<file path="src/rtl/operand_alu_seq.sv">
// Handshaked arithmetic stage: single-cycle ALU ops plus an iterative
// square-and-multiply POW with fixed EXP_WIDTH-cycle latency.
module operand_alu_seq #(
    parameter int unsigned WIDTH     = 16,
    parameter int unsigned EXP_WIDTH = 5
) (
    input  logic             clk,
    input  logic             rst,
    input  logic             in_valid,
    output logic             in_ready,
    input  logic [2:0]       in_op,
    input  logic [WIDTH-1:0] in_a,
    input  logic [WIDTH-1:0] in_b,
    output logic             out_valid,
    input  logic             out_ready,
    output logic [WIDTH-1:0] out_result,
    output logic             out_flag,
    output logic             busy
);

    localparam int unsigned SH_W  = $clog2(WIDTH);
    localparam int unsigned CNT_W = $clog2(EXP_WIDTH + 1);

    localparam logic [2:0] OP_ADD = 3'd0;
    localparam logic [2:0] OP_SUB = 3'd1;
    localparam logic [2:0] OP_AND = 3'd2;
    localparam logic [2:0] OP_OR  = 3'd3;
    localparam logic [2:0] OP_XOR = 3'd4;
    localparam logic [2:0] OP_SLL = 3'd5;
    localparam logic [2:0] OP_DIV = 3'd6;
    localparam logic [2:0] OP_POW = 3'd7;

    typedef enum logic {
        IDLE,
        ITER
    } state_t;

    state_t               state;
    logic [WIDTH-1:0]     acc;
    logic [WIDTH-1:0]     base;
    logic [EXP_WIDTH-1:0] exp_bits;
    logic [CNT_W-1:0]     cnt;

    logic                 accept;
    logic [WIDTH:0]       sum_ext;
    logic [WIDTH-1:0]     alu_result;
    logic                 alu_flag;
    logic [WIDTH-1:0]     acc_mul;
    logic [WIDTH-1:0]     base_sq;
    logic [WIDTH-1:0]     acc_step;

    // Accept only when idle and the output register is empty or draining.
    assign in_ready = (state == IDLE) && (!out_valid || out_ready);
    assign accept   = in_valid && in_ready;

    assign sum_ext  = {1'b0, in_a} + {1'b0, in_b};

    // Products wrap at WIDTH bits by construction.
    assign acc_mul  = acc * base;
    assign base_sq  = base * base;
    assign acc_step = exp_bits[0] ? acc_mul : acc;

    // Single-cycle operation datapath.
    always_comb begin
        alu_result = '0;
        alu_flag   = 1'b0;
        case (in_op)
            OP_ADD: begin
                alu_result = sum_ext[WIDTH-1:0];
                alu_flag   = sum_ext[WIDTH];
            end
            OP_SUB: begin
                alu_result = in_a - in_b;
                alu_flag   = (in_a < in_b);
            end
            OP_AND: alu_result = in_a & in_b;
            OP_OR:  alu_result = in_a | in_b;
            OP_XOR: alu_result = in_a ^ in_b;
            OP_SLL: alu_result = in_a << in_b[SH_W-1:0];
            OP_DIV: begin
                if (in_b == '0) begin
                    alu_result = '0;
                    alu_flag   = 1'b1;
                end else begin
                    alu_result = in_a / in_b;
                end
            end
            default: begin
                alu_result = '0;
                alu_flag   = 1'b0;
            end
        endcase
    end

    // Control, output register and POW iteration state.
    always_ff @(posedge clk) begin
        if (rst) begin
            state      <= IDLE;
            out_valid  <= 1'b0;
            out_result <= '0;
            out_flag   <= 1'b0;
            busy       <= 1'b0;
            acc        <= '0;
            base       <= '0;
            exp_bits   <= '0;
            cnt        <= '0;
        end else begin
            if (out_valid && out_ready) begin
                out_valid <= 1'b0;
            end
            case (state)
                IDLE: begin
                    if (accept) begin
                        if (in_op == OP_POW) begin
                            state    <= ITER;
                            acc      <= WIDTH'(1);
                            base     <= in_a;
                            exp_bits <= in_b[EXP_WIDTH-1:0];
                            cnt      <= CNT_W'(EXP_WIDTH);
                            busy     <= 1'b1;
                        end else begin
                            out_result <= alu_result;
                            out_flag   <= alu_flag;
                            out_valid  <= 1'b1;
                        end
                    end
                end
                ITER: begin
                    acc      <= acc_step;
                    base     <= base_sq;
                    exp_bits <= exp_bits >> 1;
                    cnt      <= cnt - CNT_W'(1);
                    // Fixed iteration count: no early exit on a zero exponent.
                    if (cnt == CNT_W'(1)) begin
                        state      <= IDLE;
                        busy       <= 1'b0;
                        out_result <= acc_step;
                        out_flag   <= 1'b0;
                        out_valid  <= 1'b1;
                    end
                end
                default: state <= IDLE;
            endcase
        end
    end

endmodule

</file>
<file path="config.mk">
export PLATFORM = asap7
export DESIGN_NAME = operand_alu_seq
export DESIGN_NICKNAME = d
export VERILOG_FILES = /design/src/rtl/operand_alu_seq.sv
export SDC_FILE = /design/constraint.sdc
export NUM_CORES = 1
export LEC_CHECK = 0
export BUFFER_PORTS_ARGS = -buffer_cell BUFx2_ASAP7_75t_R
export CAP_MARGIN = 40
export CORE_MARGIN = 0.75
export CORE_UTILIZATION = 40
export CORNER = BC
export CTS_CLUSTER_DIAMETER = 25
export CTS_CLUSTER_SIZE = 16
export DETAILED_ROUTE_END_ITERATION = 10
export SLEW_MARGIN = 20
export SYNTH_ARGS = -nofsm -noshare
export SYNTH_HDL_FRONTEND = slang
export SYNTH_SLANG_ARGS = --single-unit
</file>
<file path="constraint.sdc">
# times in ps, capacitances in fF
create_clock -name clk -period 2160 [get_ports clk]
set_input_delay 0 -clock clk [delete_from_list [all_inputs] [get_ports clk]]
set_output_delay 0 -clock clk [all_outputs]
set_load 1 [all_outputs]
</file>
Word-level counts from Yosys, hierarchy flattened
Cells that the tools add are included.
- multiply operators: 2
- equal/unequal tests: 12
- reductions and logical operators: 10
- $lt $le $gt $ge: 1
- $add $sub $neg: 3
- bitwise logic cells: 4
- multiplexer cells: 37
- shift-type cells: 1
- divide/modulo/power cells: 1
- operator list (kind ; number):
    $mux 16 ; 9
    $pmux 16 s7 ; 1
    $pmux 16 s2 ; 3
    $mul 16x16->16 ; 2
    $add 16x16->17 ; 1
    $and 16x16->16 ; 1
    $div 16x16->16 ; 1
    $logic_not 16->1 ; 1
    $lt 16x16->1 ; 1
    $or 16x16->16 ; 1
    $shl 16x4->16 ; 1
    $sub 16x16->16 ; 1
    $xor 16x16->16 ; 1
    $mux 1 ; 13
    $eq 3x3->1 const B ; 4
    $mux 5 ; 2
    $pmux 5 s2 ; 1
    $pmux 1 s2 ; 4
    $eq 3x1->1 const B ; 2
    $eq 3x2->1 const B ; 2
    $mux 3 ; 2
    $pmux 3 s2 ; 1
    $reduce_and 3->1 ; 2
    $ne 2x1->1 const B ; 2
    9 further kinds ; 12
- register bits after elaboration: 60
- bits of input ports: 39
- output and inout bits: 20

Depth between registers and ports, before layout
Gate-level depths: netlist (run 1).
- depth after elaboration: 6
- mapped depth: 110

Least setup slack after synthesis (run 1)
No wires, ideal clock.
- kind: input to register
- start: input port in_b[0]
- end: register out_result[0]
- setup slack: -245.1 ps
- arrival time: 2396.2 ps
- path buffers: 20
- library setup time: 8.9 ps
- cell stages on the path: 109
- cell sequence: BUFx2 -> BUFx2 -> BUFx2 -> BUFx2 -> BUFx2 -> AND2x2 -> FAx1 -> INVx1 -> AO21x1 -> OR3x1 -> OR3x1 -> XNOR2x2 -> INVx1 -> FAx1 -> OR3x1 -> AO211x2 -> OA211x2 -> AO21x1 -> [... 73 more ...] -> FAx1 -> INVx1 -> OA211x2 -> AOI211x1 -> AO221x1 -> AND4x1 -> OA211x2 -> BUFx4f -> OAI21x1 -> BUFx6f -> AO21x1 -> OA211x2 -> OA22x2 -> AO21x1 -> MAJx2 -> AO221x1 -> OA21x2 -> OR3x1
- longest elaborated chain between the ends: 6
- elaborated cells between the ends (all ways): 13
- RTL lines (element ; RTL line ; source):
    from (decl) ; 13 ; input logic [WIDTH-1:0] in_b,
    $div 16x16->16 / $logic_not 16->1 (equally long branches) ; 85, 81 ;
    $mux 16 ; 81 ; if (in_b == '0) begin
    $pmux 16 s7 (*) ; 67 ; case (in_op)
    $mux 16 (*) ; 114 ; if (in_op == OP_POW) begin
    $mux 16 (*) ; 113 ; if (accept) begin
    $pmux 16 s2 (*) ; 111 ; case (state)
    to (signal assigned) ; 122 ; out_result <= alu_result;
    to (signal assigned) ; 137 ; out_result <= acc_step;
    to (decl) ; 16 ; output logic [WIDTH-1:0] out_result,
Every way passes the cells marked *; elsewhere a longest branch is shown, timed or not. The select of a mux whose other input is x is not followed.
A chain may end at the register's enable or synchronous reset.

Worst setup path after layout (run 1)
- start: input port in_b[8]
- end: register out_result[0]
- longest elaborated chain between the ends: 6
- elaborated cells between the ends (all ways): 7
- RTL lines (element ; RTL line):
    $div 16x16->16 / $logic_not 16->1 (equally long branches) ; 85, 81
    $mux 16 (*) ; 81
    $pmux 16 s7 (*) ; 67
    $mux 16 (*) ; 114
    $mux 16 (*) ; 113
    $pmux 16 s2 (*) ; 111
Marked as above.

==> results of run 1 <==
[worst register-to-register path, stage by stage (launching register included)]
cell and delay, ps:
DFFHQNx1 96, NOR2x1 42, XNOR2x2 27, XNOR2x2 27, FAx1 46, XNOR2x2 32, OR3x1 21, INVx1 12
OR2x2 20, XOR2x2 22, FAx1 56, INVx1 20, FAx1 25, MAJx2 26, MAJx2 23, MAJx2 22
MAJx2 22, INVx1 8, MAJx2 18, MAJx2 18, XNOR2x2 25, OA211x2 24, AO21x1 20, OA211x2 26
[routing by layer]
| metal | global-route usage (%) | vias to the layer above | wire [um] |
|---|---|---|---|
| M3 | 23.6 | 1798 | 4880 |
| M1 | - | 10925 | - |
| M5 | 0.490 | 0 | 71 |
| M4 | 1.74 | 86 | 988 |
| M2 | 29.1 | 17150 | 3920 |
| M6 | 0 | 0 | 0 |
| M7 | 0 | - | 0 |
[area by class of cell]
type / instances / share of cell area [%]
multi-input cells: 2610 / 83.8
repair buffers: 219 / 5.27
flip-flops and latches: 60 / 4.65
inverters: 307 / 3.58
well taps: 278 / 2.15
clock buffers: 13 / 0.561
clock inverters: 1 / 0.0194
[where the power goes]
group	internal (mW)	total [mW]	leakage (nW)	switching, mW
Sequential	0.0451	0.0484	9.83	0.00333
Clock	0.0249	0.0420	1.86	0.0171
Combinational	0.140	0.288	256	0.148
Total	0.210	0.379	268	0.169
[layout by cell type (no fill, tap or decap), types with 108 or more instances in the layout]
| cell type | count |
|---|---|
| FAx1 | 143 |
| OR3x1 | 138 |
| NAND2x1 | 173 |
| XNOR2x2 | 240 |
| MAJx2 | 138 |
| OA21x2 | 135 |
| BUFx3 | 140 |
| OA211x2 | 133 |
| OR2x2 | 108 |
| INVx1 | 303 |
| AND2x2 | 165 |
| AO21x1 | 212 |
| NOR2x1 | 255 |
[registers in the layout (all words and copies together), names as in the netlist]
register	cells
out_flag	1
exp_bits	5
base	16
state	1
cnt	3
out_result	16
out_valid	1
busy	1
acc	16
[per-stage QoR]
stage / setup TNS (ps) / utilization (%)
after global placement: -2.71 / 40.9
after floorplan: -253 / -
after global routing: -2.00 / 41.6
after CTS: 0 / 41.4
after detailed placement: -16.8 / 41.1
final: 0 / 41.6
[what timing repair did]
item	CTS	global route
hold endpoints to repair	3	0
resized for setup	0	13
setup buffers	0	12
endpoints found under the setup margin	0	1
hold buffers	3	0
[worst paths after layout]
| kind | endpoint | slack [ps] |
|---|---|---|
| min reg2reg | exp_bits[2] | 39 |
| max | out_result[0] | 42 |
| min | out_valid | -0.5 |
| max reg2reg | out_result[14] | 1481 |
[cells by family after synthesis]
group / after synthesis / synth area share [%]
buffers and inverters: 557 / 9.10
xor gates and xnor gates: 330 / 14.5
and+or+nand+nor: 1135 / 29.1
DFF: 60 / 4.80
adders and majority gates: 281 / 13.0
AOI/OAI and AO/OA: 860 / 29.5
==> out/qor.log, run 1 <==
[status] violated checks hold timing
[final_layout] number of fill cells in the layout 4758
[timing] count of final hold-check violations 1
[critical_path] instance count on the critical path 98
[min_path] source of the worst hold timing path out_ready
[floorplan] number of placed I/O pins 59
[placement] number of port buffers 58
[critical_path] worst path buffer plus inverter count 12
[synthesis] Avg Synthesized Cell Area 0.113 um^2
[critical_path] critical path start-end classification in2reg
[synthesis] commonest register cell after synthesis DFFHQNx1
[critical_path] family of cells with the greatest summed delay on the critical path compound AO/OA/AOI/OAI gates
[synthesis] synthesized netlist net count 3405
[power] maximum vdd drop 423 uV
[placement] GPL Wtd Cong 0.591
[critical_path] Slowest Stage Delay on Critical Path 47 ps
[power] power density over cell area 1010 mW/mm^2
[final_layout] area used by multi-input combinational logic 316 um^2
[placement] half-perimeter wire length after placement 7450 um
[clock_network] CTS buffer count 9
[timing] Worst-Margin Slew 166 ps
[floorplan] width of the chip 31.7 um
[critical_path] arrival time at the worst endpoint 2155 ps
[placement] number of instances in the placed design 3453
[synthesis] most repeated cell in the gate-level netlist after synthesis INVx1
[critical_path] highest net fanout along the worst path 11
[global_route] gr usage total 11.4%
[drt] first-pass detailed-route iteration total 5
[drt] vias after detailed routing 29959
[power] Leakage 268 nW
[drt] routed wire length 9860 um
[floorplan] total core area 905 um^2
[clock_network] clock transition at the register clock pins on the worst setup and hold paths after CTS 10 ps
[synthesis] fraction of post-synthesis cell area in the top cell type by area 10.5%
[final_layout] Final Cell Area 377 um^2
[clock_network] worst skew pair latency 41 ps
[global_route] Overflow after GRT 0
[floorplan] initial core utilization 40.3%
[timing] Setup Skew 2.27 ps
[final_layout] Antenna Diode Count 0
[clock_network] CTS tree done
[timing] pins over their slew limit 0
[critical_path] element type at the critical path start input port
[critical_path] slowest cell on the critical path OR5x2
[final_layout] ratio of cells with drive above 1 in the final layout 43.0%
[final_layout] relative area change from synthesis to final layout 3.22%
[status] outcome complete, but fails checks
[synthesis] biggest area contributors in the synthesized netlist XNOR2x2, FAx1, NOR2x1
[synthesis] top cell types by occurrence after synthesis INVx1, NOR2x1, XNOR2x2, AO21x1, BUFx2
[critical_path] worst reg-to-reg path cell count 23
[placement] placed cell area 372 um^2
[drt] count of nets left with antenna violations after detail routing 0
[floorplan] overall die area 0.00101 mm^2
[critical_path] worst setup path start in_b[8]
[critical_path] type of element capturing the critical path register
[critical_path] R2R Path Start acc[2]
[global_route] via count of the first global-routing pass 25873
[synthesis] Async S/R FF share, synth 0%
[min_path] instance count along the most critical hold path 4
[clock_network] deepest clock path buffer count 2
[timing] Slew HR 48.1%
[final_layout] non-filler instance count after layout 3488
[clock_network] H-tree depth 3
[clock_network] CTS Sinks 60
[floorplan] number of standard-cell rows in the floorplan 111
[global_route] global-route wire length before repair 14700 um
[drt] # DRC 0
[synthesis] number of warnings printed during yosys synthesis 1
[timing] final critical delay including setup and external delays 2118 ps
[synthesis] count of distinct cell types in the synthesized netlist 57
[final_layout] net total in the final layout 3389
[drt] detail-routed net length per standard cell 2.83 um
[timing] period utilization 98.1%
[final_layout] register area 17.5 um^2
[min_path] path type of the worst min-delay path in2reg
[clock_network] clock root buffer master BUFx8
[synthesis] post-synthesis sequential area ratio 4.80%
[synthesis] largest area contributor in the netlist XNOR2x2
[synthesis] Syn Std Cell Area 365 um^2
[timing] top achievable clock speed 0.472 GHz
[global_route] maximum number of pins on one net before global-route repair 65
[flow_run] # Max-Cap Violations 0
[placement] worst slack, placed -16.8 ps
[timing] final setup margin 41.5 ps
[synthesis] number of instances in the synthesized netlist 3223
[power] overall power of the completed layout 379 uW
[drt] drt first-iter violations 830
[timing] total of endpoints with negative setup slack in the final report 0
[drt] via count normalized by instance count 8.59
[critical_path] required arrival time at the worst endpoint 2197 ps
[timing] tightest hold margin -0.537 ps
[synthesis] number of register bits inferred by synthesis 60
[floorplan] vertical die dimension 31.7 um
(Power assumes the default switching activity.)
==> run 2, diff against run 1 <==
MAX_ROUTING_LAYER = M5   (was default)
REMOVE_ABC_BUFFERS = 1   (was default)
==> run 2 against run 1 <==
Against the previous run:
- the run now ends clean
- fmax fell by 0.39%
- sequential power barely moved
- design area increased by 0.31%
- register-to-register slack got worse by 3 ps
- combinational power about the same
- critical path depth fell by 6
- via count decreased by 0.24%
- sequential cell count is the same
- worst hold slack improved by 4.5 ps
- power rose by 2.3%
- worst setup slack lost 8.3 ps
- critical path type unchanged
- core utilization increased by 0.13 points
==> out/qor.log, run 2 (synthesized netlist as in run 1, its figures left out) <==
[clock_network] CTS buffer count 9 [unchanged]
[timing] Worst-Margin Slew 246 ps [+80.1 ps]
[critical_path] reg-to-reg slack, setup 1478 ps [-3 ps]
[critical_path] highest net fanout along the worst path 76 [+65]
[clock_network] worst skew pair latency 41 ps [about the same]
[status] outcome finished clean
[global_route] global-route wire length before repair 14700 um [+0.38%]
[timing] setup total negative slack 0 ps [unchanged]
[placement] number of instances in the placed design 3471 [+0.52%]
[drt] routed wire length 9870 um [+0.14%]
[clock_network] CTS Sinks 60 [unchanged]
[min_path] path type of the worst min-delay path in2reg
[critical_path] element type at the critical path start input port
[final_layout] leading cell type in the layout, fill and taps excluded INVx1
[floorplan] number of standard-cell rows in the floorplan 111 [unchanged]
[timing] Setup Skew 2.62 ps [+0.354 ps]
[power] sw power 171 uW [+1.6%]
[power] portion of total power attributed to sequential cells 12.6% [-0.2 points]
[power] Leakage 269 nW [+0.38%]
[timing] tightest hold margin 3.98 ps [+4.52 ps]
[clock_network] CTS tree done
[drt] # DRC 0 [unchanged]
[timing] pins over their slew limit 0 [unchanged]
[timing] top achievable clock speed 0.470 GHz [-0.39%]
[power] overall power of the completed layout 388 uW [+2.3%]
[drt] Detail Route M3 WL 4960 um [+1.5%]
[drt] routed wire length on M4 933 um [-5.6%]
[clock_network] deepest clock path buffer count 2 [unchanged]
[critical_path] type of element capturing the critical path register
[floorplan] overall die area 0.00101 mm^2 [unchanged]
[placement] half-perimeter wire length after placement 7520 um [+0.94%]
[clock_network] H-tree depth 3 [unchanged]
[global_route] gr usage total 14.9% [+3.5 points]
[critical_path] critical path start-end classification in2reg
[critical_path] cell repeated most along the worst path OA211x2
[drt] detail-routed net length per standard cell 2.82 um [-0.32%]
[critical_path] family of cells with the greatest summed delay on the critical path compound AO/OA/AOI/OAI gates
[floorplan] vertical die dimension 31.7 um [unchanged]
[timing] period utilization 98.5% [+0.38 points]
[power] share of total power consumed by net switching 44.2% [-0.34 points]
[final_layout] Antenna Diode Count 0 [unchanged]
[drt] routed length on M2 3920 um [+0.10%]
[final_layout] number of fill cells in the layout 4777 [+0.40%]
[floorplan] total core area 905 um^2 [unchanged]
[floorplan] number of placed I/O pins 59 [unchanged]
[floorplan] width of the chip 31.7 um [unchanged]
[drt] via count normalized by instance count 8.53 [-0.69%]
[global_route] Overflow after GRT 0 [unchanged]
[critical_path] worst path buffer plus inverter count 10 [-2]
[floorplan] initial core utilization 40.3% [unchanged]
[critical_path] arrival time at the worst endpoint 2164 ps [+8 ps]
[final_layout] leading registers by flop count acc (16), base (16), out_result (16)
[power] portion of total power attributed to the clock network 12.7% [+1.6 points]
[timing] final critical delay including setup and external delays 2127 ps [+8.25 ps]
[timing] count of final hold-check violations 0 [-1]
[final_layout] net total in the final layout 3403 [+0.41%]
[critical_path] required arrival time at the worst endpoint 2197 ps [about the same]
[timing] Slew HR 23.1% [-25 points]
[flow_run] # Max-Cap Violations 0 [unchanged]
[placement] number of port buffers 58 [unchanged]
[power] combinational share of power 74.7% [-1.4 points]
[final_layout] ratio of cells with drive above 1 in the final layout 42.9% [-0.058 points]
[drt] vias after detailed routing 29888 [-0.24%]
[power] total internal power 216 uW [+3.0%]
[drt] count of nets left with antenna violations after detail routing 0 [unchanged]
[critical_path] slowest cell on the critical path OR4x1
[critical_path] Slowest Stage Delay on Critical Path 60 ps [+14 ps]
[drt] drt first-iter violations 846 [+1.9%]
[drt] first-pass detailed-route iteration total 4 [-1]
[clock_network] clock root buffer master BUFx8
[final_layout] non-filler instance count after layout 3504 [+0.46%]
[final_layout] most frequent cells in the layout INVx1, NOR2x1, XNOR2x2, AO21x1, NAND2x1
[timing] total of endpoints with negative setup slack in the final report 0 [unchanged]
[clock_network] clock transition at the register clock pins on the worst setup and hold paths after CTS 12 ps [about the same]
[global_route] maximum number of pins on one net before global-route repair 77 [+18%]
[final_layout] relative area change from synthesis to final layout 3.55%
[placement] GPL Wtd Cong 0.654 [+11%]
[power] maximum vdd drop 473 uV [+12%]
[global_route] via count of the first global-routing pass 25990 [+0.45%]
[power] power density over cell area 1030 mW/mm^2 [+2.0%]
-- run 2: cell count changes in the layout (fill, tap and decap cells not counted), moves of 3 or more --
cell / before / now
BUFx3: 140 / 152
INVx2: 4 / 0
AND2x2: 165 / 169
AO21x2: 10 / 7
BUFx6f: 12 / 16
AND2x4: 7 / 3
AO21x1: 212 / 215
INVx1: 303 / 307
-- run 2: worst min-delay path, cell delays in order --
cell	delay [ps]
BUFx2	16
AND3x1	14
AO21x1	12
AND2x2	13
-- run 2: timing repair --
item                                    CTS  global route
setup buffers                             0            10
endpoints found under the setup margin    0             1
hold buffers                              4             0
endpoints found under the hold margin     4             0
gates resized for setup                   0            13
-- run 2: final cells by class --
| type | count | area [um^2] | area share (%) |
|---|---|---|---|
| Clock buffer | 11 | 2.25 | 0.594 |
| Clock inverter | 5 | 0.671 | 0.178 |
| Inverter | 307 | 13.4 | 3.55 |
| Multi-Input combinational cell | 2608 | 315 | 83.3 |
| Sequential cell | 60 | 17.5 | 4.63 |
| Tap cell | 278 | 8.11 | 2.15 |
| Timing Repair Buffer | 235 | 21.2 | 5.61 |
-- run 2: path summary, 6_finish.rpt --
path / endpoint / depth (start not counted) / startpoint
max: out_result[0] / 92 / in_b[2]
min: base[0] / 4 / in_a[0]
max reg2reg: out_result[14] / 24 / base[2]
min reg2reg: exp_bits[0] / 1 / exp_bits[1]
-- run 2: through the flow --
stage	cell area (um^2)	utilization [%]	worst slack (ps)
final	378	41.8	33.3
after global routing	378	41.8	-4.30
after CTS	376	41.6	29.4
after global placement	371	41.0	2.37
after floorplan	345	-	-370
after detailed placement	373	41.2	-14.8
-- run 2: power groups by stage --
| stage | logic (mW) | clock network (mW) | registers, mW |
|---|---|---|---|
| global route | 0.299 | 0.0507 | 0.0488 |
| global placement | 0.283 | 0 | 0.0506 |
| detailed placement | 0.285 | 0 | 0.0499 |
| floorplan | 0.230 | 0 | 0.0511 |
| CTS | 0.285 | 0.0492 | 0.0486 |
| finish | 0.290 | 0.0493 | 0.0486 |
-- run 2: per-layer routing --
layer / global-route usage, % / up-vias / part of all wire [%]
M5: 0.582 / 0 / 0.63
M2: 28.5 / 17046 / 40
M7: - / - / 0
M4: 1.71 / 82 / 9.4
M6: - / 0 / 0
M1: - / 10948 / -
M3: 24.3 / 1812 / 50
==> run 3, diff against run 2 <==
clock period = 2360 ps   (was 2160 ps; I/O delays follow)
==> run 3 against run 2 <==
Against the previous run:
- clock-buffer cell count rose by 1
- worst setup slack improved by 18 ps
- clock skew rose by 0.17 ps
- critical path type unchanged
==> out/qor.log, run 3 (synthesized netlist as in run 1, its figures left out) <==
[clock_network] deepest clock path buffer count 2 [unchanged]
[global_route] Overflow after GRT 0 [unchanged]
[timing] count of final hold-check violations 0 [unchanged]
[final_layout] net total in the final layout 3325 [-2.3%]
[critical_path] arrival time at the worst endpoint 2345 ps [+182 ps]
[power] maximum vdd drop 420 uV [-11%]
[power] Leakage 263 nW [-2.2%]
[floorplan] width of the chip 31.7 um [unchanged]
[min_path] path type of the worst min-delay path in2reg
[final_layout] Antenna Diode Count 0 [unchanged]
[critical_path] family of cells with the greatest summed delay on the critical path compound AO/OA/AOI/OAI gates
[drt] first-pass detailed-route iteration total 6 [+2]
[drt] # DRC 0 [unchanged]
[critical_path] slowest cell on the critical path OA211x2
[clock_network] H-tree depth 3 [unchanged]
[final_layout] leading cell type in the layout, fill and taps excluded INVx1
[drt] detail-routed net length per standard cell 2.87 um [+2.0%]
[drt] vias after detailed routing 29585 [-1.0%]
[placement] number of port buffers 58 [unchanged]
[critical_path] element type at the critical path start input port
[drt] routed wire length on M4 985 um [+5.6%]
[timing] tightest hold margin 4.51 ps [+0.531 ps]
[placement] half-perimeter wire length after placement 7430 um [-1.2%]
[timing] setup total negative slack 0 ps [unchanged]
[timing] total of endpoints with negative setup slack in the final report 0 [unchanged]
[final_layout] ratio of cells with drive above 1 in the final layout 41.4% [-1.5 points]
[drt] count of nets left with antenna violations after detail routing 0 [unchanged]
[clock_network] CTS Sinks 60 [unchanged]
[global_route] global-route wire length before repair 14600 um [-1.0%]
[critical_path] critical path start-end classification in2reg
[clock_network] clock root buffer master BUFx8
[critical_path] worst path buffer plus inverter count 9 [-1]
[final_layout] area used by multi-input combinational logic 315 um^2 [about the same]
[drt] drt first-iter violations 681 [-20%]
[global_route] via count of the first global-routing pass 25551 [-1.7%]
[power] power density over cell area 933 mW/mm^2 [-9.1%]
[placement] placed cell area 365 um^2 [-2.0%]
[final_layout] Final Cell Area 371 um^2 [-1.8%]
[critical_path] type of element capturing the critical path register
[final_layout] leading registers by flop count acc (16), base (16), out_result (16)
[floorplan] initial core utilization 40.3% [unchanged]
[final_layout] final cell utilization of the core 41.0% [-0.76 points]
[timing] Setup Skew 2.79 ps [+0.167 ps]
[floorplan] overall die area 0.00101 mm^2 [unchanged]
[global_route] maximum number of pins on one net before global-route repair 60 [-22%]
[timing] final critical delay including setup and external delays 2308 ps
[final_layout] relative area change from synthesis to final layout 1.66%
[floorplan] number of placed I/O pins 59 [unchanged]
[global_route] gr usage total 14.8% [-0.11 points]
[critical_path] required arrival time at the worst endpoint 2397 ps [+200 ps]
[final_layout] number of fill cells in the layout 4684 [-1.9%]
[timing] final setup margin 51.7 ps [+18.4 ps]
[critical_path] highest net fanout along the worst path 11 [-86%]
[placement] GPL Wtd Cong 0.664 [+1.5%]
[floorplan] vertical die dimension 31.7 um [unchanged]
[flow_run] # Max-Cap Violations 0 [unchanged]
[drt] via count normalized by instance count 8.64 [+1.2%]
[status] outcome finished clean
[clock_network] CTS tree done
[timing] Slew HR 50.0% [+27 points]
[critical_path] Slowest Stage Delay on Critical Path 41 ps [-19 ps]
[drt] Detail Route M3 WL 4900 um [-1.2%]
[timing] period utilization 97.8%
[timing] top achievable clock speed 0.433 GHz
[drt] routed length on M2 3840 um [-1.9%]
[placement] worst slack, placed -83.1 ps [-68.3 ps]
[timing] pins over their slew limit 0 [unchanged]
[clock_network] CTS buffer count 9 [unchanged]
[floorplan] number of standard-cell rows in the floorplan 111 [unchanged]
[final_layout] register area 17.5 um^2 [unchanged]
[floorplan] total core area 905 um^2 [unchanged]
[clock_network] worst skew pair latency 41 ps [about the same]
[final_layout] most frequent cells in the layout INVx1, NOR2x1, XNOR2x2, AO21x1, NAND2x1
[timing] Worst-Margin Slew 160 ps [-86.2 ps]
[clock_network] clock transition at the register clock pins on the worst setup and hold paths after CTS 13 ps [about the same]
[drt] routed wire length 9850 um [-0.28%]
## run 3: cell count changes in the layout (fill, tap and decap cells not counted), sizes merged
cell / before / now
BUF: 246 / 170
AO31: 18 / 19
CKINVDC: 1 / 0
NOR3: 21 / 20
OA211: 132 / 131
## run 3: power breakdown
part / leakage, nW / switching, mW / internal [mW] / total, mW
Clock: 2.34 / 0.0173 / 0.0272 / 0.0445
Combinational: 251 / 0.134 / 0.123 / 0.257
Sequential: 9.83 / 0.00306 / 0.0412 / 0.0443
## run 3: worst min-delay path, stage by stage
cell	delay (ps)
BUFx2	10
BUFx2	11
BUFx2	12
NOR2x1	8
OA21x2	17
## run 3: per-stage QoR
stage / cells / power (mW)
2_1_floorplan: 2973 / 0.257
3_3_place_gp: 3373 / 0.297
3_5_place_dp: 3383 / 0.298
4_1_cts: 3407 / 0.343
5_1_grt: 3426 / 0.356
6_report: 3426 / 0.346
## run 3: per-layer routing
metal  global-route usage, %  part of all wire, %
M2                      28.0                   39
M3                      23.7                   50
M4                      2.13                   10
M5                     0.909                  1.2
M6                         -                    0
M7                         -                    0
## run 3: what timing repair did
action	in CTS	in global routing
setup buffers	4	18
pin swaps	3	8
hold buffers	4	0
cloned	0	1
endpoints found under the setup margin	1	2
resized for setup	1	6
hold endpoints to repair	5	0
## run 3: worst paths after layout
path / from / endpoint / slack, ps / cells after the start
worst min register to register: exp_bits[1] / exp_bits[0] / 38 / 1
worst max register to register: acc[2] / out_result[14] / 1682 / 22
worst max-delay path: in_b[8] / out_result[0] / 52 / 95
worst min-delay path: out_ready / out_valid / 5 / 5
## run 3: cell type report
| type | instances | share of cell area [%] |
|---|---|---|
| multi-input combinational | 2607 | 84.8 |
| timing repair buffer | 158 | 3.94 |
| inverter | 307 | 3.62 |
| clock inverter | 4 | 0.0904 |
| tap | 278 | 2.19 |
| sequential | 60 | 4.72 |
| clock buffer | 12 | 0.625 |
